This run uses the ASAP7 PDK with modified .lib files. The gates' delay, capacitance and power values were changed, so the results differ from those of the original ASAP7. The other PDK files (.lef, .gds, wire RC) are unchanged.

**config.mk**
```make
export PLATFORM = asap7
export DESIGN_NAME = decimal_key_arbiter_flat
export DESIGN_NICKNAME = d
export VERILOG_FILES = /design/src/rtl/decimal_key_arbiter_if.sv /design/src/rtl/decimal_key_arbiter.sv /design/src/flat_wrapper.sv
export SDC_FILE = /design/constraint.sdc
export NUM_CORES = 1
export LEC_CHECK = 0
export BUFFER_PORTS_ARGS = -buffer_cell BUFx4_ASAP7_75t_R
export CORE_MARGIN = 1.2
export CORE_UTILIZATION = 55
export CORNER = TC
export DETAILED_ROUTE_END_ITERATION = 10
export GPL_ROUTABILITY_DRIVEN = 0
export GPL_TIMING_DRIVEN = 0
export PLACE_DENSITY_LB_ADDON = 0.2
export SYNTH_ARGS = -nofsm -noshare
export SYNTH_HDL_FRONTEND = slang
export SYNTH_SLANG_ARGS = --single-unit
export TC_NLDM_LIB_FILES = /design/modified/asap7sc7p5t_AO_RVT_TT_nldm_211120.lib /design/modified/asap7sc7p5t_INVBUF_RVT_TT_nldm_220122.lib /design/modified/asap7sc7p5t_OA_RVT_TT_nldm_211120.lib /design/modified/asap7sc7p5t_SIMPLE_RVT_TT_nldm_211120.lib /design/modified/asap7sc7p5t_SEQ_RVT_TT_nldm_220123.lib
```
**constraint.sdc**
```tcl
# times in ps, capacitances in fF
create_clock -name clk -period 1104 [get_ports clk]
set_input_delay 110.4 -clock clk [delete_from_list [all_inputs] [get_ports clk]]
set_output_delay 110.4 -clock clk [all_outputs]
set_load 2 [all_outputs]
```
**src/rtl/decimal_key_arbiter_if.sv**
```systemverilog
// Key-request and code-delivery bundle between the decimal key lines, the
// arbiter, and the downstream encoder consumer.
interface decimal_key_arbiter_if #(
  parameter int N      = 10,
  parameter int CODE_W = 4
);
  logic [N-1:0]      req;
  logic [N-1:0]      grant;
  logic [CODE_W-1:0] code;
  logic              valid;
  logic              ready;
  logic              busy;

  modport master (
    input  req,
    input  ready,
    output grant,
    output code,
    output valid,
    output busy
  );

  modport slave (
    output req,
    output ready,
    input  grant,
    input  code,
    input  valid,
    input  busy
  );
endinterface

```
**src/rtl/decimal_key_arbiter.sv**
```systemverilog
// Round-robin arbiter for ten decimal key lines: latches one winner, delivers its
// code over valid/ready, then waits for that key to be released.
module decimal_key_arbiter #(
  parameter int N      = 10,
  parameter int CODE_W = 4
) (
  input  logic                  clk,
  input  logic                  reset,
  decimal_key_arbiter_if.master bus
);

  localparam logic [1:0] S_IDLE    = 2'd0;
  localparam logic [1:0] S_PRESENT = 2'd1;
  localparam logic [1:0] S_RELEASE = 2'd2;

  logic [1:0]        state_q, state_d;
  logic [CODE_W-1:0] ptr_q,   ptr_d;
  logic [CODE_W-1:0] idx_q,   idx_d;
  logic [CODE_W-1:0] code_q,  code_d;
  logic [N-1:0]      grant_q, grant_d;
  logic              valid_q, valid_d;
  logic              busy_q,  busy_d;

  logic [CODE_W-1:0] sel;
  logic              found;

  // Scan starting at ptr and wrapping 9->0; the first pressed key wins.
  always_comb begin : pick
    int                c;
    logic [CODE_W-1:0] c_idx;
    sel   = '0;
    found = 1'b0;
    c     = 0;
    c_idx = '0;
    for (int k = 0; k < N; k++) begin
      c = int'(ptr_q) + k;
      if (c >= N) c = c - N;
      c_idx = CODE_W'(c);
      if (!found && bus.req[c_idx]) begin
        sel   = c_idx;
        found = 1'b1;
      end
    end
  end

  always_comb begin : next_state
    state_d = state_q;
    ptr_d   = ptr_q;
    idx_d   = idx_q;
    code_d  = code_q;
    grant_d = grant_q;
    valid_d = valid_q;
    busy_d  = busy_q;
    case (state_q)
      S_IDLE: begin
        if (found) begin
          state_d = S_PRESENT;
          idx_d   = sel;
          code_d  = sel;
          grant_d = N'(1) << sel;
          valid_d = 1'b1;
          busy_d  = 1'b1;
        end
      end
      S_PRESENT: begin
        // The winner is latched, so a request dropped during a stall still delivers.
        if (valid_q && bus.ready) begin
          ptr_d   = (code_q == CODE_W'(N - 1)) ? '0 : code_q + 1'b1;
          state_d = S_RELEASE;
          code_d  = '0;
          grant_d = '0;
          valid_d = 1'b0;
        end
      end
      S_RELEASE: begin
        if (!bus.req[idx_q]) begin
          state_d = S_IDLE;
          busy_d  = 1'b0;
        end
      end
      default: begin
        state_d = S_IDLE;
        code_d  = '0;
        grant_d = '0;
        valid_d = 1'b0;
        busy_d  = 1'b0;
      end
    endcase
  end

  always_ff @(posedge clk) begin
    if (reset) begin
      state_q <= S_IDLE;
      ptr_q   <= '0;
      idx_q   <= '0;
      code_q  <= '0;
      grant_q <= '0;
      valid_q <= 1'b0;
      busy_q  <= 1'b0;
    end else begin
      state_q <= state_d;
      ptr_q   <= ptr_d;
      idx_q   <= idx_d;
      code_q  <= code_d;
      grant_q <= grant_d;
      valid_q <= valid_d;
      busy_q  <= busy_d;
    end
  end

  assign bus.grant = grant_q;
  assign bus.code  = code_q;
  assign bus.valid = valid_q;
  assign bus.busy  = busy_q;

endmodule

```
**src/flat_wrapper.sv**
```systemverilog
// flat-port wrapper written by rule: the top's interface ports become plain ports
module decimal_key_arbiter_flat 
#(
  parameter int N      = 10,
  parameter int CODE_W = 4
)
  (clk, reset, bus_req, bus_ready, bus_grant, bus_code, bus_valid, bus_busy);
  decimal_key_arbiter_if #(.N(N), .CODE_W(CODE_W)) bus_i ();
  input  logic clk;
  input  logic reset;
  input wire logic [$bits(bus_i.req)-1:0] bus_req;
  input wire logic [$bits(bus_i.ready)-1:0] bus_ready;
  output wire logic [$bits(bus_i.grant)-1:0] bus_grant;
  output wire logic [$bits(bus_i.code)-1:0] bus_code;
  output wire logic [$bits(bus_i.valid)-1:0] bus_valid;
  output wire logic [$bits(bus_i.busy)-1:0] bus_busy;
  assign bus_i.req = bus_req;
  assign bus_i.ready = bus_ready;
  assign bus_grant = bus_i.grant;
  assign bus_code = bus_i.code;
  assign bus_valid = bus_i.valid;
  assign bus_busy = bus_i.busy;
  decimal_key_arbiter #(.N(N), .CODE_W(CODE_W)) u_core (.clk(clk), .reset(reset), .bus(bus_i));
endmodule
```
**asap7_excerpts/config.mk**
```make
# Some lines of asap7/config.mk
# A value set with ?= is a default, which the design's own settings replace.
export DONT_USE_CELLS          = *x1p*_ASAP7* *xp*_ASAP7*
export DONT_USE_CELLS          += SDF* ICG*
export PLACE_DENSITY ?= 0.60
export MIN_ROUTING_LAYER       ?= M2
export MIN_CLK_ROUTING_LAYER   ?= M4
export MAX_ROUTING_LAYER       ?= M7
```
**asap7_excerpts/tech.lef**
```lef
# Some lines of asap7/lef/asap7_tech_1x_201209.lef
LAYER M2
  TYPE ROUTING ;
  DIRECTION HORIZONTAL ;
  WIDTH 0.018 ;
  PITCH 0.045 0.036 ;
END M2
LAYER M3
  TYPE ROUTING ;
  DIRECTION VERTICAL ;
  PITCH 0.036 ;
  WIDTH 0.018 ;
END M3
LAYER M4
  TYPE ROUTING ;
  DIRECTION HORIZONTAL ;
  PITCH 0.048 ;
  WIDTH 0.024 ;
END M4
LAYER M5
  TYPE ROUTING ;
  DIRECTION VERTICAL ;
  PITCH 0.048 ;
  WIDTH 0.024 ;
END M5
LAYER M6
  TYPE ROUTING ;
  DIRECTION HORIZONTAL ;
  PITCH 0.064 ;
  WIDTH 0.032 ;
END M6
LAYER M7
  TYPE ROUTING ;
  DIRECTION VERTICAL ;
  PITCH 0.064 ;
  WIDTH 0.032 ;
  TYPE ROUTING ;
  DIRECTION VERTICAL ;
END M7
# Some lines of asap7/lef/asap7sc7p5t_28_R_1x_220121a.lef
SITE asap7sc7p5t
  CLASS CORE ;
  SIZE 0.054 BY 0.270 ;
END asap7sc7p5t
```
**asap7_excerpts/setRC.tcl**
```tcl
# Some lines of asap7/setRC.tcl
# kohm/um and fF/um, for estimates until the routed wires are extracted.
set_layer_rc -layer M2 -resistance 4.62311E-02 -capacitance 1.84542E-01
set_layer_rc -layer M3 -resistance 3.63251E-02 -capacitance 1.53955E-01
set_layer_rc -layer M4 -resistance 2.03083E-02 -capacitance 1.89434E-01
set_layer_rc -layer M5 -resistance 1.93005E-02 -capacitance 1.71593E-01
set_layer_rc -layer M6 -resistance 1.18619E-02 -capacitance 1.76146E-01
set_layer_rc -layer M7 -resistance 1.25311E-02 -capacitance 1.47030E-01
set_wire_rc -signal -resistance 3.23151E-02 -capacitance 1.73323E-01
set_wire_rc -clock -resistance 5.13971E-02 -capacitance 1.44549E-01
```
**asap7_excerpts/modified/cells.lib**
```liberty
/* modified .lib (not the original values) */
/* Excerpt of the modified library that the flow read. Cells: for some kinds of gate, the type with
   the most total area after synthesis (run 1). It also covers part of the worst setup path after
   layout (run 1). Delay tables are given for some arcs of that path, cut to the rows and columns
   near its slews and loads. Where several tables fit an arc's edges, the slowest sets its delay;
   tables that set no delay on this path are left out. Further tables are examples, with their first
   few index points only. All files have the units and conditions of the first. Everything else is
   left out. */
/* /design/modified/asap7sc7p5t_AO_RVT_TT_nldm_211120.lib (modified) */
library (asap7sc7p5t_AO_RVT_TT_nldm_211120) {
  delay_model : table_lookup;
  capacitive_load_unit (1,ff);
  leakage_power_unit : "1pW";
  time_unit : "1ps";
  voltage_unit : "1V";
  nom_voltage : 0.7;
  lu_table_template (delay_template_7x7_x1) {
    variable_1 : input_net_transition;
    variable_2 : total_output_net_capacitance;
  }
  power_lut_template (power_template_7x7_x1) {
    variable_1 : input_transition_time;
    variable_2 : total_output_net_capacitance;
  }
  cell (AO21x1_ASAP7_75t_R) {
    area : 0.08748;
    leakage_power () {
      value : 161.373;
    }
    pin (Y) {
      direction : output;
      function : "(A1 * A2) + (B)";
      max_capacitance : 46.08;
      internal_power () {
        related_pin : "B";
        when : "(!A1 * !A2)";
        rise_power (power_template_7x7_x1) {
          index_1 ("5, 10");
          index_2 ("0.72, 1.44");
          values ( \
            "0.0747933, 0.0777932", \
            "0.0717149, 0.0745454" \
          );
        }
      }
    }
    pin (A1) {
      direction : input;
      capacitance : 0.67835;
      rise_capacitance : 0.67835;
      fall_capacitance : 0.667924;
    }
    pin (A2) {
      direction : input;
      capacitance : 0.695424;
      rise_capacitance : 0.695424;
      fall_capacitance : 0.694924;
    }
    pin (B) {
      direction : input;
      capacitance : 0.696299;
      rise_capacitance : 0.688702;
      fall_capacitance : 0.696299;
    }
  }
  cell (AO32x1_ASAP7_75t_R) {
    area : 0.11664;
    pin (Y) {
      direction : output;
      function : "(A1 * A2 * A3) + (B1 * B2)";
      max_capacitance : 46.08;
      timing () {
        related_pin : "A1";
        timing_sense : positive_unate;
        timing_type : combinational;
        when : "(A2 * A3 * B1 * !B2)";
        cell_fall (delay_template_7x7_x1) {
          index_1 ("10, 20");
          index_2 ("0.72, 1.44");
          values ( \
            "24.0218, 26.9173", \
            "26.1091, 29.0169" \
          );
        }
      }
    }
    pin (A1) {
      direction : input;
      capacitance : 0.612927;
      rise_capacitance : 0.608183;
      fall_capacitance : 0.612927;
    }
    pin (A2) {
      direction : input;
      capacitance : 0.508584;
      rise_capacitance : 0.508584;
      fall_capacitance : 0.504082;
    }
    pin (A3) {
      direction : input;
      capacitance : 0.567699;
      rise_capacitance : 0.567699;
      fall_capacitance : 0.562482;
    }
    pin (B1) {
      direction : input;
      capacitance : 0.540522;
      rise_capacitance : 0.540522;
      fall_capacitance : 0.540505;
    }
    pin (B2) {
      direction : input;
      capacitance : 0.489382;
      rise_capacitance : 0.489382;
      fall_capacitance : 0.482478;
    }
  }
}
/* /design/modified/asap7sc7p5t_INVBUF_RVT_TT_nldm_220122.lib (modified) */
library (asap7sc7p5t_INVBUF_RVT_TT_nldm_211120) {
  lu_table_template (delay_template_7x7_x1) {
    variable_1 : input_net_transition;
    variable_2 : total_output_net_capacitance;
  }
  cell (BUFx2_ASAP7_75t_R) {
    area : 0.0729;
    pin (Y) {
      direction : output;
      function : "A";
      max_capacitance : 92.16;
      timing () {
        related_pin : "A";
        timing_sense : positive_unate;
        timing_type : combinational;
        cell_fall (delay_template_7x7_x1) {
          index_1 ("10, 20, 40");
          index_2 ("2.88, 5.76, 11.52");
          values ( \
            "19.5087, 23.93, 32.0601", \
            "22.528, 26.893, 35.1088", \
            "28.0741, 32.5128, 40.6757" \
          );
        }
      }
    }
    pin (A) {
      direction : input;
      capacitance : 0.673192;
      rise_capacitance : 0.673192;
      fall_capacitance : 0.67313;
    }
  }
  cell (BUFx6f_ASAP7_75t_R) {
    area : 0.1458;
    leakage_power () {
      value : 638.464;
    }
    pin (Y) {
      direction : output;
      function : "A";
      max_capacitance : 184.32;
    }
    pin (A) {
      direction : input;
      capacitance : 1.51562;
      rise_capacitance : 1.51413;
      fall_capacitance : 1.51562;
    }
  }
  cell (INVx1_ASAP7_75t_R) {
    area : 0.04374;
    leakage_power () {
      value : 66.5064;
    }
    pin (Y) {
      direction : output;
      function : "!A";
      max_capacitance : 46.08;
      timing () {
        related_pin : "A";
        timing_sense : negative_unate;
        timing_type : combinational;
        cell_fall (delay_template_7x7_x1) {
          index_1 ("40, 80");
          index_2 ("1.44, 2.88, 5.76");
          values ( \
            "12.4758, 17.2082, 24.5343", \
            "16.6025, 23.2376, 32.9997" \
          );
        }
      }
    }
    pin (A) {
      direction : input;
      capacitance : 0.706718;
      rise_capacitance : 0.706718;
      fall_capacitance : 0.706398;
    }
  }
}
/* /design/modified/asap7sc7p5t_OA_RVT_TT_nldm_211120.lib (modified) */
library (asap7sc7p5t_OA_RVT_TT_nldm_211120) {
  lu_table_template (delay_template_7x7_x1) {
    variable_1 : input_net_transition;
    variable_2 : total_output_net_capacitance;
  }
  cell (OA21x2_ASAP7_75t_R) {
    area : 0.10206;
    leakage_power () {
      value : 325.414;
    }
    pin (Y) {
      direction : output;
      function : "(A1 * B) + (A2 * B)";
      max_capacitance : 92.16;
    }
    pin (A1) {
      direction : input;
      capacitance : 0.599059;
      rise_capacitance : 0.590917;
      fall_capacitance : 0.599059;
    }
    pin (A2) {
      direction : input;
      capacitance : 0.631682;
      rise_capacitance : 0.630638;
      fall_capacitance : 0.631682;
    }
    pin (B) {
      direction : input;
      capacitance : 0.618466;
      rise_capacitance : 0.618466;
      fall_capacitance : 0.61032;
    }
  }
  cell (OAI21x1_ASAP7_75t_R) {
    area : 0.11664;
    pin (Y) {
      direction : output;
      function : "(!A1 * !A2) + (!B)";
      max_capacitance : 46.08;
      timing () {
        related_pin : "A1";
        timing_sense : negative_unate;
        timing_type : combinational;
        cell_rise (delay_template_7x7_x1) {
          index_1 ("5, 10");
          index_2 ("1.44, 2.88");
          values ( \
            "8.04065, 11.4907", \
            "8.98347, 12.4553" \
          );
        }
      }
    }
    pin (A1) {
      direction : input;
      capacitance : 1.20139;
      rise_capacitance : 1.20139;
      fall_capacitance : 1.18481;
    }
    pin (A2) {
      direction : input;
      capacitance : 1.0287;
      rise_capacitance : 1.0287;
      fall_capacitance : 1.02862;
    }
    pin (B) {
      direction : input;
      capacitance : 1.35075;
      rise_capacitance : 1.34843;
      fall_capacitance : 1.35075;
    }
  }
}
/* /design/modified/asap7sc7p5t_SIMPLE_RVT_TT_nldm_211120.lib (modified) */
library (asap7sc7p5t_SIMPLE_RVT_TT_nldm_211120) {
  lu_table_template (delay_template_7x7_x1) {
    variable_1 : input_net_transition;
    variable_2 : total_output_net_capacitance;
  }
  power_lut_template (power_template_7x7_x1) {
    variable_1 : input_transition_time;
    variable_2 : total_output_net_capacitance;
  }
  cell (AND2x2_ASAP7_75t_R) {
    area : 0.08748;
    leakage_power () {
      value : 227.675;
    }
    pin (Y) {
      direction : output;
      function : "(A * B)";
      max_capacitance : 92.16;
      internal_power () {
        related_pin : "B";
        rise_power (power_template_7x7_x1) {
          index_1 ("5, 10, 20");
          index_2 ("1.44, 2.88, 5.76");
          values ( \
            "0.134825, 0.140928, 0.147179", \
            "0.132221, 0.138257, 0.144651", \
            "0.12753, 0.131033, 0.136609" \
          );
        }
      }
    }
    pin (A) {
      direction : input;
      capacitance : 0.63799;
      rise_capacitance : 0.63799;
      fall_capacitance : 0.620536;
    }
    pin (B) {
      direction : input;
      capacitance : 0.694745;
      rise_capacitance : 0.694353;
      fall_capacitance : 0.694745;
    }
  }
  cell (AND4x2_ASAP7_75t_R) {
    area : 0.11664;
    pin (Y) {
      direction : output;
      function : "(A * B * C * D)";
      max_capacitance : 92.16;
      timing () {
        related_pin : "B";
        timing_sense : positive_unate;
        timing_type : combinational;
        cell_fall (delay_template_7x7_x1) {
          index_1 ("5, 10, 20");
          index_2 ("1.44, 2.88");
          values ( \
            "10.4461, 12.2429", \
            "11.5937, 13.3877", \
            "13.8094, 15.5913" \
          );
        }
      }
    }
    pin (A) {
      direction : input;
      capacitance : 0.784215;
      rise_capacitance : 0.782937;
      fall_capacitance : 0.784215;
    }
    pin (B) {
      direction : input;
      capacitance : 0.727525;
      rise_capacitance : 0.727525;
      fall_capacitance : 0.713093;
    }
    pin (C) {
      direction : input;
      capacitance : 0.724262;
      rise_capacitance : 0.724262;
      fall_capacitance : 0.708093;
    }
    pin (D) {
      direction : input;
      capacitance : 0.746877;
      rise_capacitance : 0.746877;
      fall_capacitance : 0.730129;
    }
  }
  cell (MAJx2_ASAP7_75t_R) {
    area : 0.13122;
    leakage_power () {
      value : 283.163;
    }
    pin (Y) {
      direction : output;
      function : "(A * B) + (A * C) + (B * C)";
      max_capacitance : 92.16;
      timing () {
        related_pin : "A";
        timing_sense : positive_unate;
        timing_type : combinational;
        cell_rise (delay_template_7x7_x1) {
          index_1 ("5, 10");
          index_2 ("1.44, 2.88");
          values ( \
            "21.8065, 25.676", \
            "23.2909, 27.1527" \
          );
        }
      }
    }
    pin (A) {
      direction : input;
      capacitance : 0.872522;
      rise_capacitance : 0.871991;
      fall_capacitance : 0.872522;
    }
    pin (B) {
      direction : input;
      capacitance : 1.64646;
      rise_capacitance : 1.6334;
      fall_capacitance : 1.64646;
    }
    pin (C) {
      direction : input;
      capacitance : 1.40015;
      rise_capacitance : 1.40015;
      fall_capacitance : 1.39894;
    }
  }
  cell (NAND2x1_ASAP7_75t_R) {
    area : 0.08748;
    leakage_power () {
      value : 229.001;
    }
    pin (Y) {
      direction : output;
      function : "(!A) + (!B)";
      max_capacitance : 46.08;
      timing () {
        related_pin : "A";
        timing_sense : negative_unate;
        timing_type : combinational;
        cell_rise (delay_template_7x7_x1) {
          index_1 ("5, 10, 20");
          index_2 ("0.72, 1.44");
          values ( \
            "10.1696, 13.0745", \
            "11.8506, 14.8509", \
            "15.4357, 18.3794" \
          );
        }
      }
    }
    pin (A) {
      direction : input;
      capacitance : 0.970379;
      rise_capacitance : 0.970379;
      fall_capacitance : 0.934892;
    }
    pin (B) {
      direction : input;
      capacitance : 0.970524;
      rise_capacitance : 0.969066;
      fall_capacitance : 0.970524;
    }
  }
  cell (NOR2x1_ASAP7_75t_R) {
    area : 0.08748;
    leakage_power () {
      value : 138.686;
    }
    pin (Y) {
      direction : output;
      function : "(!A * !B)";
      max_capacitance : 46.08;
      timing () {
        related_pin : "A";
        timing_sense : negative_unate;
        timing_type : combinational;
        cell_rise (delay_template_7x7_x1) {
          index_1 ("5, 10, 20");
          index_2 ("0.72, 1.44");
          values ( \
            "5.7926, 7.54369", \
            "6.73104, 8.49596", \
            "8.22103, 10.1849" \
          );
        }
      }
    }
    pin (A) {
      direction : input;
      capacitance : 1.23167;
      rise_capacitance : 1.1854;
      fall_capacitance : 1.23167;
    }
    pin (B) {
      direction : input;
      capacitance : 1.25113;
      rise_capacitance : 1.25113;
      fall_capacitance : 1.24809;
    }
  }
  cell (OR3x1_ASAP7_75t_R) {
    area : 0.08748;
    leakage_power () {
      value : 280.554;
    }
    pin (Y) {
      direction : output;
      function : "(A) + (B) + (C)";
      max_capacitance : 46.08;
    }
    pin (A) {
      direction : input;
      capacitance : 0.597424;
      rise_capacitance : 0.597424;
      fall_capacitance : 0.595306;
    }
    pin (B) {
      direction : input;
      capacitance : 0.558593;
      rise_capacitance : 0.54716;
      fall_capacitance : 0.558593;
    }
    pin (C) {
      direction : input;
      capacitance : 0.558881;
      rise_capacitance : 0.546383;
      fall_capacitance : 0.558881;
    }
  }
  cell (OR4x1_ASAP7_75t_R) {
    area : 0.10206;
    pin (Y) {
      direction : output;
      function : "(A) + (B) + (C) + (D)";
      max_capacitance : 46.08;
      timing () {
        related_pin : "D";
        timing_sense : positive_unate;
        timing_type : combinational;
        cell_fall (delay_template_7x7_x1) {
          index_1 ("5, 10, 20");
          index_2 ("1.44, 2.88");
          values ( \
            "41.5597, 48.2906", \
            "42.5777, 49.3075", \
            "44.5007, 51.2298" \
          );
        }
      }
    }
    pin (A) {
      direction : input;
      capacitance : 0.602137;
      rise_capacitance : 0.602137;
      fall_capacitance : 0.598423;
    }
    pin (B) {
      direction : input;
      capacitance : 0.557374;
      rise_capacitance : 0.546485;
      fall_capacitance : 0.557374;
    }
    pin (C) {
      direction : input;
      capacitance : 0.553255;
      rise_capacitance : 0.542399;
      fall_capacitance : 0.553255;
    }
    pin (D) {
      direction : input;
      capacitance : 0.572904;
      rise_capacitance : 0.56034;
      fall_capacitance : 0.572904;
    }
  }
  cell (XNOR2x2_ASAP7_75t_R) {
    area : 0.16038;
    leakage_power () {
      value : 316.96;
    }
    pin (Y) {
      direction : output;
      function : "(A * B) + (!A * !B)";
      max_capacitance : 92.16;
      timing () {
        related_pin : "A";
        timing_sense : positive_unate;
        timing_type : combinational;
        when : "B";
        cell_rise (delay_template_7x7_x1) {
          index_1 ("5, 10, 20");
          index_2 ("1.44, 2.88, 5.76");
          values ( \
            "16.7581, 19.5862, 24.4431", \
            "17.6417, 20.4695, 25.3273", \
            "19.3621, 22.1805, 27.0203" \
          );
        }
      }
    }
    pin (A) {
      direction : input;
      capacitance : 1.31308;
      rise_capacitance : 1.30733;
      fall_capacitance : 1.31308;
    }
    pin (B) {
      direction : input;
      capacitance : 1.26947;
      rise_capacitance : 1.26947;
      fall_capacitance : 1.12829;
    }
  }
}
/* /design/modified/asap7sc7p5t_SEQ_RVT_TT_nldm_220123.lib (modified) */
library (asap7sc7p5t_SEQ_RVT_TT_nldm_220123) {
  lu_table_template (delay_template_7x7) {
    variable_1 : input_net_transition;
    variable_2 : total_output_net_capacitance;
  }
  power_lut_template (passive_power_template_7x1) {
    variable_1 : input_transition_time;
  }
  cell (DFFHQNx1_ASAP7_75t_R) {
    area : 0.2916;
    leakage_power () {
      value : 312.442;
    }
    pin (QN) {
      direction : output;
      function : "IQN";
      max_capacitance : 46.08;
      timing () {
        related_pin : "CLK";
        timing_sense : non_unate;
        timing_type : rising_edge;
        cell_rise (delay_template_7x7) {
          index_1 ("40, 80");
          index_2 ("2.88, 5.76, 11.52");
          values ( \
            "64.4877, 76.7261, 98.4823", \
            "71.3259, 83.5684, 105.32" \
          );
        }
      }
    }
    pin (CLK) {
      direction : input;
      capacitance : 0.650388;
      rise_capacitance : 0.65002;
      fall_capacitance : 0.650388;
      internal_power () {
        when : "(!D * !QN)";
        fall_power (passive_power_template_7x1) {
          index_1 ("5, 10, 20");
          values ( \
            "0.659913, 0.655966, 0.649182" \
          );
        }
      }
    }
    pin (D) {
      direction : input;
      capacitance : 0.765586;
      rise_capacitance : 0.765586;
      fall_capacitance : 0.761317;
    }
    ff (IQN,IQNN) {
      clocked_on : "CLK";
      next_state : "!D";
    }
  }
}
```
The following results are with the modified .lib, not the original.
After elaboration in Yosys (flattened, before gate mapping)
Index checks and enable logic that the tools add are counted.
Widths: inputs -> output; s select.
Cells by class
  order comparisons: 21
  shift-type cells: 1
  multiplexer cells: 68
  $add $sub $neg: 20
  bitwise logic cells: 2
  eq/ne operators: 6
  reduce and logical (&&, ||, !) cells: 25
Operators with widths (number)
  $mux 4: 23
  $lt 4x5->1 const B: 11
  $ge 5x4->1 const B: 9
  $bmux 1 s4: 11
  $sub 4x4->4 const B: 10
  $pmux 10 s3: 1
  $mux 1: 24
  $add 4x3->5 const B: 4
  $mux 10: 2
  $pmux 4 s3: 1
  $add 4x2->5 const B: 2
  $add 4x4->5 const B: 2
  $logic_and 1x1->1: 10
  $shl 1x4->10 const A: 1
  $logic_not 1->1: 9
  $reduce_and 3->1: 3
  $mux 2: 3
  $pmux 1 s3: 2
  $pmux 2 s3: 1
  $add 4x1->5 const B: 1
  $add 4x1->4 const B: 1
  $eq 4x4->1 const B: 1
  $ge 4x4->1 const B: 1
  $ne 2x1->1 const B: 2
  other kinds (6): 8
Storage, ports and cells
  output and inout bits: 16
  logic and storage cells: 150
  flip-flop bits (word level): 26
  input bits: 13

Depth between registers and ports, before layout
Gate-level depths: netlist (run 1).
  depth after elaboration: 35
  gate-level depth with buffers: 15

Worst setup path after synthesis (run 1)
OpenSTA, ideal clock, no wires.
  path kind: in2reg
  start point: in bus_req[0]
  end point: reg u_core.grant_q[0], in the netlist u_core.bus.grant[0]
  arrival: 416.4 ps
  data required time: 1084.2 ps
  stages on the path: 12
  path slack: 667.9 ps
  cell sequence: AND2x2 AO21x1 AO221x1 AO221x1 AOI22x1 AND4x2 BUFx6f AO32x1 OR4x1 AO221x2 OR4x1 AOI21x1
Between the ends
  cells in the longest elaborated chain, start to end: 33
  elaborated cells on any way between the ends: 63
  classes of those cells: eq/ne: 1; shift: 1; mux: 42; reduce/logical: 19
Ends and longest elaborated chain
  start: declaration: line flat_wrapper.sv:11  | input wire logic [$bits(bus_i.req)-1:0] bus_req;
  $bmux 1 s4: line decimal_key_arbiter.sv:39  | if (!found && bus.req[c_idx]) begin
  $mux 1 (not written as such): line decimal_key_arbiter.sv:39
  $mux 1: line decimal_key_arbiter.sv:39
  $logic_not 1->1: line decimal_key_arbiter.sv:39
  $logic_and 1x1->1: line decimal_key_arbiter.sv:39
  $mux 1: line decimal_key_arbiter.sv:39
  $logic_not 1->1: line decimal_key_arbiter.sv:39
  $logic_and 1x1->1: line decimal_key_arbiter.sv:39
  [17 not listed]
  $logic_and 1x1->1: line decimal_key_arbiter.sv:39
  $mux 1: line decimal_key_arbiter.sv:39
  $logic_not 1->1: line decimal_key_arbiter.sv:39
  $logic_and 1x1->1: line decimal_key_arbiter.sv:39
  $mux 4: line decimal_key_arbiter.sv:39
  $shl 1x4->10: line decimal_key_arbiter.sv:60  | grant_d = N'(1) << sel;
  $mux 10: line decimal_key_arbiter.sv:56  | if (found) begin
  $pmux 10 s3: line decimal_key_arbiter.sv:54  | case (state_q)
  end signal: assignment: line decimal_key_arbiter.sv:105  | grant_q <= grant_d;
  end: declaration: line decimal_key_arbiter.sv:20  | logic [N-1:0] grant_q, grant_d;
Parallel ways exist; a longest one is shown, timed or not. The select of a mux whose other input is x is not followed.
A chain may end at the register's enable or synchronous reset.

Final worst setup path (run 1)
  start point: reg u_core.ptr_q[2]
  end point: reg u_core.grant_q[1], in the netlist u_core.bus.grant[1]
Between the ends
  cells in the longest elaborated chain, start to end: 35
  elaborated cells on any way between the ends: 102
  classes of those cells: add/sub: 19; order compare: 10; eq/ne: 1; shift: 1; mux: 52; reduce/logical: 19
Ends and longest elaborated chain
  start: declaration: line decimal_key_arbiter.sv:17  | logic [CODE_W-1:0] ptr_q, ptr_d;
  start signal: assignment: line decimal_key_arbiter.sv:102  | ptr_q <= ptr_d;
  branches (longest 35 deep; another with $add 4x1->5)
Several ways; the timed one is not identified. The select of a mux whose other input is x is not followed.

The excerpt's cells in the synthesized netlist (run 1)
Cells by type
  DFFHQNx1: number 26, area of all instances 7.582 µm²
  AO21x1: number 45, area of all instances 3.937 µm²
  AND2x2: number 39, area of all instances 3.412 µm²
  OR3x1: number 32, area of all instances 2.799 µm²
  NAND2x1: number 31, area of all instances 2.712 µm²
  OA21x2: number 26, area of all instances 2.654 µm²
  AO32x1: number 15, area of all instances 1.750 µm²
  INVx1: number 36, area of all instances 1.575 µm²
  NOR2x1: number 17, area of all instances 1.487 µm²
  OAI21x1: number 12, area of all instances 1.400 µm²
  OR4x1: number 13, area of all instances 1.327 µm²
  BUFx6f: number 9, area of all instances 1.312 µm²
  XNOR2x2: number 7, area of all instances 1.123 µm²
  BUFx2: number 15, area of all instances 1.094 µm²
  MAJx2: number 2, area of all instances 0.262 µm²
  AND4x2: number 1, area of all instances 0.117 µm²
  other types (33): number 139, area of all instances 18.371 µm²
  all cells: number 465, area of all instances 52.911 µm²

Cell delays on the worst setup path of the routed design (run 1)
With extracted wires. A load is pins plus wire; the timer also models wire resistance, so a delay can differ from the table's value at that load.
Start of the path
  path kind: reg2reg
  launch clock arrival: 46.4 ps
Arc by arc
  DFFHQNx1: pins CLK -> QN, transitions rise -> rise, wire delay to the input 0.0 ps, input slew 43.7 ps, fanout 7, load capacitance 6.63 fF, cell delay 80.2 ps, output arrival 126.6 ps
  INVx1: pins A -> Y, transitions rise -> fall, wire delay to the input 1.0 ps, input slew 64.8 ps, fanout 5, load capacitance 3.68 fF, cell delay 23.3 ps, output arrival 150.9 ps
  BUFx3: pins A -> Y, transitions fall -> fall, wire delay to the input 0.2 ps, input slew 28.2 ps, fanout 10, load capacitance 10.03 fF, cell delay 29.0 ps, output arrival 180.2 ps
  BUFx2: pins A -> Y, transitions fall -> fall, wire delay to the input 1.9 ps, input slew 25.2 ps, fanout 10, load capacitance 10.51 fF, cell delay 34.0 ps, output arrival 216.1 ps
  OA211x2: pins A1 -> Y, transitions fall -> fall, wire delay to the input 2.4 ps, input slew 36.9 ps, fanout 1, load capacitance 1.23 fF, cell delay 23.7 ps, output arrival 242.3 ps
  OAI21x1: pins A1 -> Y, transitions fall -> rise, wire delay to the input 0.1 ps, input slew 8.9 ps, fanout 1, load capacitance 1.90 fF, cell delay 9.8 ps, output arrival 252.2 ps
  AOI22x1: pins A2 -> Y, transitions rise -> fall, wire delay to the input 0.2 ps, input slew 14.7 ps, fanout 2, load capacitance 2.23 fF, cell delay 13.3 ps, output arrival 265.7 ps
  OA21x2: pins A1 -> Y, transitions fall -> fall, wire delay to the input 0.3 ps, input slew 20.2 ps, fanout 4, load capacitance 3.62 fF, cell delay 19.7 ps, output arrival 285.7 ps
  AND4x2: pins B -> Y, transitions fall -> fall, wire delay to the input 0.5 ps, input slew 12.0 ps, fanout 1, load capacitance 1.88 fF, cell delay 12.5 ps, output arrival 298.6 ps
  BUFx6f: pins A -> Y, transitions fall -> fall, wire delay to the input 0.3 ps, input slew 7.0 ps, fanout 9, load capacitance 8.25 fF, cell delay 16.9 ps, output arrival 315.9 ps
  AO32x1: pins A1 -> Y, transitions fall -> fall, wire delay to the input 0.2 ps, input slew 12.4 ps, fanout 1, load capacitance 0.67 fF, cell delay 24.3 ps, output arrival 340.4 ps
  OR4x1: pins D -> Y, transitions fall -> fall, wire delay to the input 0.0 ps, input slew 9.8 ps, fanout 2, load capacitance 2.01 fF, cell delay 45.1 ps, output arrival 385.5 ps
  AO221x2: pins C -> Y, transitions fall -> fall, wire delay to the input 0.2 ps, input slew 24.1 ps, fanout 6, load capacitance 4.39 fF, cell delay 41.2 ps, output arrival 426.9 ps
  OR4x1: pins C -> Y, transitions fall -> fall, wire delay to the input 0.7 ps, input slew 22.6 ps, fanout 1, load capacitance 1.40 fF, cell delay 44.2 ps, output arrival 471.8 ps
  AOI21x1: pins A2 -> Y, transitions fall -> rise, wire delay to the input 0.2 ps, input slew 19.5 ps, fanout 1, load capacitance 0.84 fF, cell delay 12.5 ps, output arrival 484.4 ps
At the end point
  arrival: 484.5 ps
  data required time: 1136.1 ps
  path slack: 651.6 ps

The following results are with the modified .lib, not the original.
==> reports/results.txt, run 1 <==
Per-cell routed wire length = 2.40 um
Final net count = 509
CP startpoint kind = flip-flop
RSZ-0062 raised after global routing = no
R2R Setup Slk = 652 ps
CTS Hold Bufs = 0
DRC = 0
Postcts setup bufs = 0
Fin crit period = 452 ps
Vias in the first global route = 4143
HP Class = flip-flop to flip-flop
Clock tree buffer depth = 2
GRT Residual Overflow = 0
HPWL after DPL = 1.05 mm
Mapped Cells = 465
VDD IR max = 0.00108 V
Chip height = 12.2 um
Pin count of the biggest net entering global routing = 14
Placed Area = 57.6 um^2
CTS resizes = 0
Worst EP arrival = 485 ps
DR pass1 iterations = 4
FF-to-FF path depth = 14
Warnings, synthesis = 1
Sum Neg Setup Slack = 0 ps
Total CTS buffers = 3
Total wire length = 1.36 mm
Final Hold Viols = 0
Worst-Skew Late Latency = 47 ps
Hold Path Cell Cnt = 2
GRT Util Overall = 0.109
Count of cell types in the netlist = 49
Syn nets = 478
Critical path class = flip-flop to flip-flop
Sequential area share after synthesis = 0.143
P&R area growth vs syn = 9.29%
Power density over the cells = 2140 nW/um^2
Worst r2r src = u_core.ptr_q[2]
CTS tree = built
Max Clock Skew = 5.05 ps
Yosys top cell by area = DFFHQNx1
Max Cap Viol = 0
Fill cells = 518
Avg Vias per Cell = 8.50
Share of cells above drive strength 1 = 0.393
Critical path origin = u_core.ptr_q[2]
Global-route wire length before repair = 2.15 mm
Worst slew pin tran = 75.2 ps
Area of the mapped netlist = 52.9 um^2
Initial core utilization = 0.576
Root Buffer = BUFx2
Vias = 4795
Die width = 12.2 um
Crit end category = flip-flop
Port Buffers = 26
Top fanout value on the critical path = 10
1st-iter DRT viols = 135
Top cell type's share of synthesized area = 0.143
Pins over their slew limit = 0
Top post-synthesis cells by area = DFFHQNx1 14%, AO21x1 7.4%, AND2x2 6.4%
Synth Register Bits = 26
ANT nets after route = 0
I/O Pins = 29
Placed Cells = 561
CTS H-tree lvls = 1
Final Power = 0.124 mW
Async S/R FF share, synth = 0
# setup viols final = 0
Outcome = finished clean
Synth cell count leaders = 45 x AO21x1, 39 x AND2x2, 36 x INVx1
Num rows = 35
Post-route insts no fill = 564
Slew headroom = 0.765
Die area = 149 um^2
Reg area = 7.58 um^2
Critical Path RT = 1136 ps
Leakage = 95.4 nW
F_max = 2.21 GHz
Final instance area = 57.8 um^2
Clock sinks = 26
Synth Area per Inst = 0.114 um^2
Antenna Cells = 0
Clk slew on worst S/H paths = 44 ps
Final worst-path cycle share = 0.410
Core ar. = 91.9 um^2
Hold path start = u_core.bus.code[3]
Most used DFF post-synth = DFFHQNx1
Most frequent cell after synthesis = AO21x1
Multi-input logic area = 40.0 um^2
==> stage by stage <==
step	hold WS, ps	util	setup slack [ps]
global placement	55.3	0.627	616
detailed placement	54.5	0.627	616
global route	54.3	0.630	642
CTS	52.4	0.630	657
finish	52.8	0.630	652
floorplan	52.9	-	668
==> worst max-delay path, cell delays in order (launching register included) <==
cell and delay [ps]:
DFFHQNx1 80, INVx1 23, BUFx3 29, BUFx2 34, OA211x2 24, OAI21x1 10
AOI22x1 13, OA21x2 20, AND4x2 12, BUFx6f 17, AO32x1 24, OR4x1 45
AO221x2 41, OR4x1 44, AOI21x1 12
==> where the power goes <==
group / switching [mW] / leakage, nW / internal (mW) / total, mW
sequential: 0.00256 / 7.86 / 0.0363 / 0.0389
combinational: 0.0429 / 87.3 / 0.0287 / 0.0717
clock: 0.00999 / 0.319 / 0.00326 / 0.0133
==> layout by cell type, fill, tap and decap left out, drive strengths merged, types with 18 or more instances in the layout <==
cell	Yosys	final
BUF	33	62
AND2	39	39
AOI21	20	20
DFFHQN	26	26
NOR2	18	18
OR3	32	32
OA21	26	26
INV	39	39
OA211	19	19
NAND2	34	34
AO21	46	46
==> registers in the layout, summed over array words and instances, names as in the netlist <==
| name | count |
|---|---|
| u_core.state_q | 2 |
| u_core.ptr_q | 4 |
| u_core.bus.code | 4 |
| u_core.bus.busy | 1 |
| u_core.bus.valid | 1 |
| u_core.idx_q | 4 |
| u_core.bus.grant | 10 |
==> worst paths after layout <==
check                        end
max          u_core.bus.grant[1]
min           u_core.bus.code[3]
max reg2reg  u_core.bus.grant[1]
min reg2reg   u_core.bus.code[3]
==> routing by layer <==
layer  vias to the layer above  wire [um]  GRT usage
M2                        2528        495      0.272
M3                         456        631      0.210
M5                           0         27     0.0137
M6                           0          0          0
M7                           -          0          0
M1                        1777          -          -
M4                          34        200     0.0295
==> logic make-up after synthesis <==
logic type | count (synthesis) | synth area share
flip-flops | 26 | 0.143
AND/OR/NAND/NOR | 176 | 0.315
buffers and inverters | 72 | 0.101
AO/OA/AOI/OAI | 180 | 0.409
XOR/XNOR | 9 | 0.0273
adder cells (fa/ha/maj) | 2 | 0.00496
==> area by class of cell <==
class,instances,share of cell area
Buffer,33,0.0613
Tap cell,70,0.0353
Inverter,39,0.0310
Sequential cell,26,0.131
Clock buffer,3,0.00378
Timing Repair Buffer,26,0.0459
Multi-Input combinational cell,367,0.692
(Power assumes the default switching activity.)
==> run 2, diff against run 1 <==
--- a/config.mk
+++ b/config.mk
@@ -5,6 +5,7 @@
 export SDC_FILE = /design/constraint.sdc
 export NUM_CORES = 1
 export LEC_CHECK = 0
+export ABC_AREA = 1
 export BUFFER_PORTS_ARGS = -buffer_cell BUFx4_ASAP7_75t_R
 export CORE_MARGIN = 1.2
 export CORE_UTILIZATION = 55
==> constraint.sdc (replaced) <==
# times in ps, capacitances in fF
create_clock -name clk -period 376 [get_ports clk]
set_input_delay 37.6 -clock clk [delete_from_list [all_inputs] [get_ports clk]]
set_output_delay 37.6 -clock clk [all_outputs]
set_load 2 [all_outputs]
The following results are with the modified .lib, not the original.
==> reports/results.txt, run 2 <==
Outcome = finished clean
F_max = 2.74 GHz (+24%)
P&R area growth vs syn = 12.0%
Worst slew pin tran = 70.8 ps (-4.38 ps)
1st-iter DRT viols = 60 (-56%)
Fin crit period = 365 ps (-87.4 ps)
M3 WL post-DR = 517 um (-18%)
Most frequent cells in the layout = 106 x INVx1, 71 x OAI21x1, 53 x NOR2x1
Pin count of the biggest net entering global routing = 16 (+2)
# setup viols final = 0 (unchanged)
Port Buffers = 27 (+3.8%)
GRT Util Overall = 0.0886 (-0.0199)
GRT Residual Overflow = 0 (unchanged)
Seq pwr share = 0.348 (+0.034)
Async S/R FF share, synth = 0 (unchanged)
HPWL after DPL = 819 um (-22%)
CTS H-tree lvls = 1 (unchanged)
Net switching fraction of the power = 0.456 (+0.00868)
Sequential area share after synthesis = 0.160 (+0.0166)
Sum Neg Setup Slack = 0 ps (unchanged)
Die width = 11.7 um (-4.3%)
Slew headroom = 0.779 (+0.0137)
RSZ-0062 raised after global routing = no
Worst r2r src = u_core.ptr_q[0]
Mapped Cells = 470 (+1.1%)
Antenna Cells = 0 (unchanged)
Count of cell types in the netlist = 33 (-33%)
Worst-Skew Late Latency = 49 ps (+3 ps)
Max Clock Skew = 7.35 ps (+2.30 ps)
Most used DFF post-synth = DFFHQNx1
Yosys top cell by area = OAI21x1
Final net count = 520 (+2.2%)
Total CTS buffers = 3 (unchanged)
Synth cell count leaders = 107 x INVx1, 71 x OAI21x1, 53 x NOR2x1
Warnings, synthesis = 1 (unchanged)
Critical path origin = u_core.ptr_q[0]
Global-route wire length before repair = 1.62 mm (-24%)
Setup WS pre-CTS = 14.9 ps (-601 ps)
DR pass1 iterations = 2 (-2)
Critical path class = flip-flop to flip-flop
Clock Power Share = 0.142 (+0.035)
Chip height = 11.7 um (-4.3%)
M2 WL = 374 um (-24%)
Root Buffer = BUFx2
Vias in the first global route = 3555 (-14%)
CP startpoint kind = flip-flop
Max FFs per register = 10 (unchanged)
Top cell type's share of synthesized area = 0.175 (+0.0313)
Commonest non-fill, non-tap cell in the layout = INVx1
Final WS setup = 11.0 ps (-641 ps)
HP Class = input port to flip-flop
Clock sinks = 26 (unchanged)
CTS tree = built
VDD IR max = 0.00179 V (+65%)
Total wire length = 983 um (-27%)
DRC = 0 (unchanged)
Most frequent cell after synthesis = INVx1
Final worst-path cycle share = 0.971 (+0.561)
Clock tree buffer depth = 2 (unchanged)
DR WL M4 = 72 um (-64%)
Max Cap Viol = 0 (unchanged)
Synth Register Bits = 26 (unchanged)
Top fanout value on the critical path = 10 (unchanged)
Core ar. = 82.3 um^2 (-10%)
Critical Path RT = 420 ps (-716 ps)
Leakage = 82.6 nW (-13%)
Initial core utilization = 0.576 (about the same)
Worst r2r dst = u_core.idx_q[2]
Vias = 3883 (-19%)
ANT nets after route = 0 (unchanged)
Critical Path Sink = u_core.idx_q[2]
Worst EP arrival = 409 ps (-76 ps)
I/O Pins = 29 (unchanged)
Sw power = 0.142 mW (+160%)
Per-cell routed wire length = 1.72 um (-28%)
Clk slew on worst S/H paths = 51 ps (+8 ps)
R2R Setup Slk = 11 ps (-641 ps)
CTS Hold Bufs = 0 (unchanged)
Pins over their slew limit = 0 (unchanged)
Num rows = 33 (-5.7%)
Area of the mapped netlist = 47.4 um^2 (-10%)
Power density over the cells = 5850 nW/um^2 (+170%)
FF-to-FF path depth = 18 (+4)
Crit end category = flip-flop
Die area = 137 um^2 (-8.4%)
Synth Area per Inst = 0.101 um^2 (-11%)
Share of cells above drive strength 1 = 0.239 (-0.154)
Final Hold Viols = 0 (unchanged)
Top post-synthesis cells by area = OAI21x1 17%, DFFHQNx1 16%, INVx1 9.9%
Avg Vias per Cell = 6.79 (-20%)
Combinational power share = 0.510 (-0.069)
Pint = 0.169 mW (+150%)
Syn nets = 483 (+1.0%)
run 2: critical path, cell delays in order, from the launching register on:
cell	delay, ps
DFFHQNx1	59
BUFx12	29
BUFx12f	19
AND3x1	15
NOR2x1	15
BUFx3	18
NOR2x1	6
OAI21x1	8
INVx1	7
OAI21x1	8
OAI21x1	13
NOR3x2	14
AND4x2	31
AND3x2	22
INVx2	9
OAI21x1	33
NOR3x1	19
INVx1	9
OA211x2	16
run 2: final cells by class:
cell class                 count  area, um^2
timing repair buffer          32        3.25
buffer                        10        1.33
clock inverter                 1      0.0875
sequential                    26        7.60
multi-input combinational    320        33.6
inverter                     114        5.10
fill                         506        29.2
tap                           66        1.92
clock buffer                   3       0.219
run 2: what timing repair did:
action                                  4_1_cts  5_1_grt
setup buffers                                 0        5
endpoints found under the setup margin        0       16
endpoints found under the hold margin         0        0
resized for setup                             0        7
run 2: worst min-delay path by stage:
stage | endpoint | slack [ps] | cells past startpoint | start
after floorplan | u_core.ptr_q[0] | 51 | 2 | bus_ready
after global placement | u_core.bus.busy | 53 | 3 | u_core.bus.busy
after detailed placement | u_core.bus.busy | 54 | 3 | u_core.bus.busy
after CTS | u_core.bus.busy | 2 | 2 | reset
after global routing | u_core.bus.code[3] | 1 | 2 | reset
final | u_core.bus.busy | 2 | 2 | reset
run 2: stage by stage:
step	total power, mW	instance area (um^2)	utilization	instances	hold WS [ps]
floorplan	0.241	47.4	-	470	50.6
global placement	0.265	52.1	0.633	563	53.0
detailed placement	0.266	52.1	0.633	563	54.1
CTS	0.307	52.4	0.637	567	2.03
global route	0.321	53.1	0.646	572	1.03
finish	0.311	53.1	0.646	572	1.77
run 2: routing by layer:
layer  share of wire  GRT usage  vias to the layer above
M2              0.38      0.204                     2109
M5             0.018     0.0140                        0
M4             0.073     0.0127                       20
M3              0.53      0.192                      172
M1                 -          -                     1582
M6                 0          0                        0
M7                 0          0                        -
run 2: cells by family (layout without fill, tap and decap cells):
group | count (synthesis) | count (layout) | share of synthesized area
flip-flops | 26 | 26 | 0.160
buffers and inverters | 124 | 160 | 0.135
AO/OA/AOI/OAI | 149 | 149 | 0.349
AND/OR/NAND/NOR | 167 | 167 | 0.343
XOR/XNOR | 4 | 4 | 0.0135
run 2: power by group through the flow:
stage / registers (mW) / clock network, mW / logic (mW)
2_1_floorplan: 0.112 / 0 / 0.129
3_3_place_gp: 0.113 / 0 / 0.152
3_5_place_dp: 0.113 / 0 / 0.154
4_1_cts: 0.108 / 0.0448 / 0.154
5_1_grt: 0.109 / 0.0465 / 0.166
6_report: 0.108 / 0.0440 / 0.159
==> run 3, diff against run 2 <==
--- a/config.mk
+++ b/config.mk
@@ -14,6 +14,7 @@
 export GPL_ROUTABILITY_DRIVEN = 0
 export GPL_TIMING_DRIVEN = 0
 export PLACE_DENSITY_LB_ADDON = 0.2
+export SETUP_SLACK_MARGIN = 20.0
 export SYNTH_ARGS = -nofsm -noshare
 export SYNTH_HDL_FRONTEND = slang
 export SYNTH_SLANG_ARGS = --single-unit
The following results are with the modified .lib, not the original.
==> reports/results.txt, run 3 (same netlist as run 2, synthesis figures left out) <==
Commonest non-fill, non-tap cell in the layout = INVx1
Chip height = 11.7 um (unchanged)
Total CTS buffers = 3 (unchanged)
Final Hold Viols = 0 (unchanged)
DR pass1 iterations = 4 (+2)
Worst r2r src = u_core.ptr_q[0]
CTS Hold Bufs = 0 (unchanged)
I/O Pins = 29 (unchanged)
VDD IR max = 0.00180 V (+0.88%)
F_max = 2.81 GHz (+2.6%)
Share of cells above drive strength 1 = 0.317 (+0.0779)
Root Buffer = BUFx2
Critical Path RT = 414 ps (-5 ps)
Most frequent cells in the layout = 100 x INVx1, 71 x OAI21x1, 49 x NOR2x1
Vias in the first global route = 3584 (+0.82%)
Max Clock Skew = 6.18 ps (-1.16 ps)
Outcome = finished clean
Global-route wire length before repair = 1.64 mm (+0.99%)
Pint = 0.178 mW (+5.3%)
P&R area growth vs syn = 19.2%
ANT nets after route = 0 (unchanged)
Clock Power Share = 0.135 (-0.007)
Net switching fraction of the power = 0.452 (-0.00418)
Placed Cells = 563 (unchanged)
Fill cells = 476 (-5.9%)
Max FFs per register = 10 (unchanged)
Sw power = 0.147 mW (+3.5%)
HP Class = input port to flip-flop
Final instance area = 56.5 um^2 (+6.4%)
Critical path class = flip-flop to flip-flop
Slew headroom = 0.783 (+0.00423)
Pin count of the biggest net entering global routing = 16 (unchanged)
Total wire length = 1.03 mm (+4.8%)
Core ar. = 82.3 um^2 (unchanged)
Max Cap Viol = 0 (unchanged)
RSZ-0062 raised after global routing = yes
1st-iter DRT viols = 53 (-12%)
Power density over the cells = 5750 nW/um^2 (-1.8%)
Pins over their slew limit = 0 (unchanged)
Worst-Skew Late Latency = 48 ps (about the same)
GRT Util Overall = 0.0894 (+0.000769)
Vias = 3982 (+2.5%)
Clk slew on worst S/H paths = 50 ps (-2 ps)
Setup WS pre-CTS = 14.9 ps (unchanged)
Highest routed layer = M5
Fin crit period = 356 ps (-9.31 ps)
# setup viols final = 0 (unchanged)
Sum Neg Setup Slack = 0 ps (unchanged)
Final net count = 544 (+4.6%)
Seq pwr share = 0.333 (-0.015)
Num rows = 33 (unchanged)
Critical path origin = u_core.ptr_q[0]
Final worst-path cycle share = 0.946 (-0.0248)
Die area = 137 um^2 (unchanged)
Crit end category = flip-flop
M2 WL = 396 um (+5.9%)
Worst slew pin tran = 69.4 ps (-1.35 ps)
Top fanout value on the critical path = 8 (-2)
Worst EP arrival = 394 ps (-15 ps)
DRC = 0 (unchanged)
Antenna Cells = 0 (unchanged)
Post-route insts no fill = 596 (+4.2%)
DR WL M4 = 69 um (-4.2%)
CP startpoint kind = flip-flop
Placed Area = 52.1 um^2 (unchanged)
Port Buffers = 27 (unchanged)
Avg Vias per Cell = 6.68 (-1.6%)
Final WS setup = 20.3 ps (+9.31 ps)
HPWL after DPL = 819 um (unchanged)
Per-cell routed wire length = 1.73 um (+0.56%)
Hold path start = reset
GRT Residual Overflow = 0 (unchanged)
CTS H-tree lvls = 1 (unchanged)
Die width = 11.7 um (unchanged)
Clock tree buffer depth = 2 (unchanged)
Initial core utilization = 0.576 (unchanged)
CTS tree = built
Clock sinks = 26 (unchanged)
M3 WL post-DR = 546 um (+5.6%)
Combinational power share = 0.531 (+0.021)
Leakage = 92.7 nW (+12%)
run 3: cell count changes in the layout (fill, tap and decap cells not counted), moves of 2 or more:
cell,delta
BUFx3,+18
AND3x1,-7
INVx1,-6
AND3x2,+5
BUFx6f,+4
INVx2,+4
NAND2x1,-4
NAND2x2,+4
NOR2x1,-4
NOR2x2,+4
AND3x4,+2
INVx3,+2
run 3: area by class of cell:
class | count | area [um^2] | share of cell area
buffer | 10 | 1.39 | 0.0245
clock buffer | 3 | 0.219 | 0.00387
clock inverter | 1 | 0.0875 | 0.00155
inverter | 114 | 5.22 | 0.0924
multi-input combinational | 320 | 34.5 | 0.610
sequential | 26 | 7.60 | 0.134
tap | 66 | 1.92 | 0.0341
timing repair buffer | 56 | 5.58 | 0.0988
run 3: timing repair:
action                                  CTS  global route
endpoints found under the setup margin   19            20
setup buffers                             4            22
gates cloned                              0             3
pin swaps                                 2            20
gates resized for setup                   7            35
run 3: routing by layer:
layer / vias up / GRT usage
M4: 19 / 0.0127
M7: - / 0
M1: 1630 / -
M3: 180 / 0.194
M2: 2153 / 0.206
M5: 0 / 0.0140
M6: 0 / 0
run 3: worst max-delay path, stage by stage, from the launching register on:
cell	delay (ps)
DFFHQNx1	63
BUFx3	21
BUFx6f	16
BUFx6f	14
NOR2x1	6
AO21x2	20
AND2x2	16
NOR2x2	6
OAI21x1	10
AND2x4	14
OAI21x1	10
NOR3x2	13
AND4x2	32
AND4x2	29
INVx1	9
OAI21x1	16
OAI21x1	10
INVx1	9
AND2x2	13
OAI21x1	5
INVx1	7
run 3: path summary, 6_finish.rpt:
check / end / cells past startpoint / slack [ps]
worst min register to register: u_core.bus.busy / 3 / 53
worst max register to register: u_core.bus.grant[8] / 20 / 20
worst max-delay path: u_core.bus.grant[8] / 20 / 20
worst min-delay path: u_core.bus.busy / 2 / 2
run 3: power by group through the flow:
stage               registers [mW]  clock network, mW  logic [mW]
detailed placement           0.113                  0       0.154
floorplan                    0.112                  0       0.129
global route                 0.109             0.0465       0.180
CTS                          0.108             0.0448       0.156
global placement             0.113                  0       0.152
finish                       0.108             0.0439       0.172
run 3: metrics by stage:
step	util	total power, mW	hold WS, ps
after floorplan	-	0.241	50.6
after global placement	0.633	0.265	53.0
after detailed placement	0.633	0.266	54.1
after CTS	0.644	0.309	2.03
after global routing	0.687	0.335	1.14
final	0.687	0.325	2.27
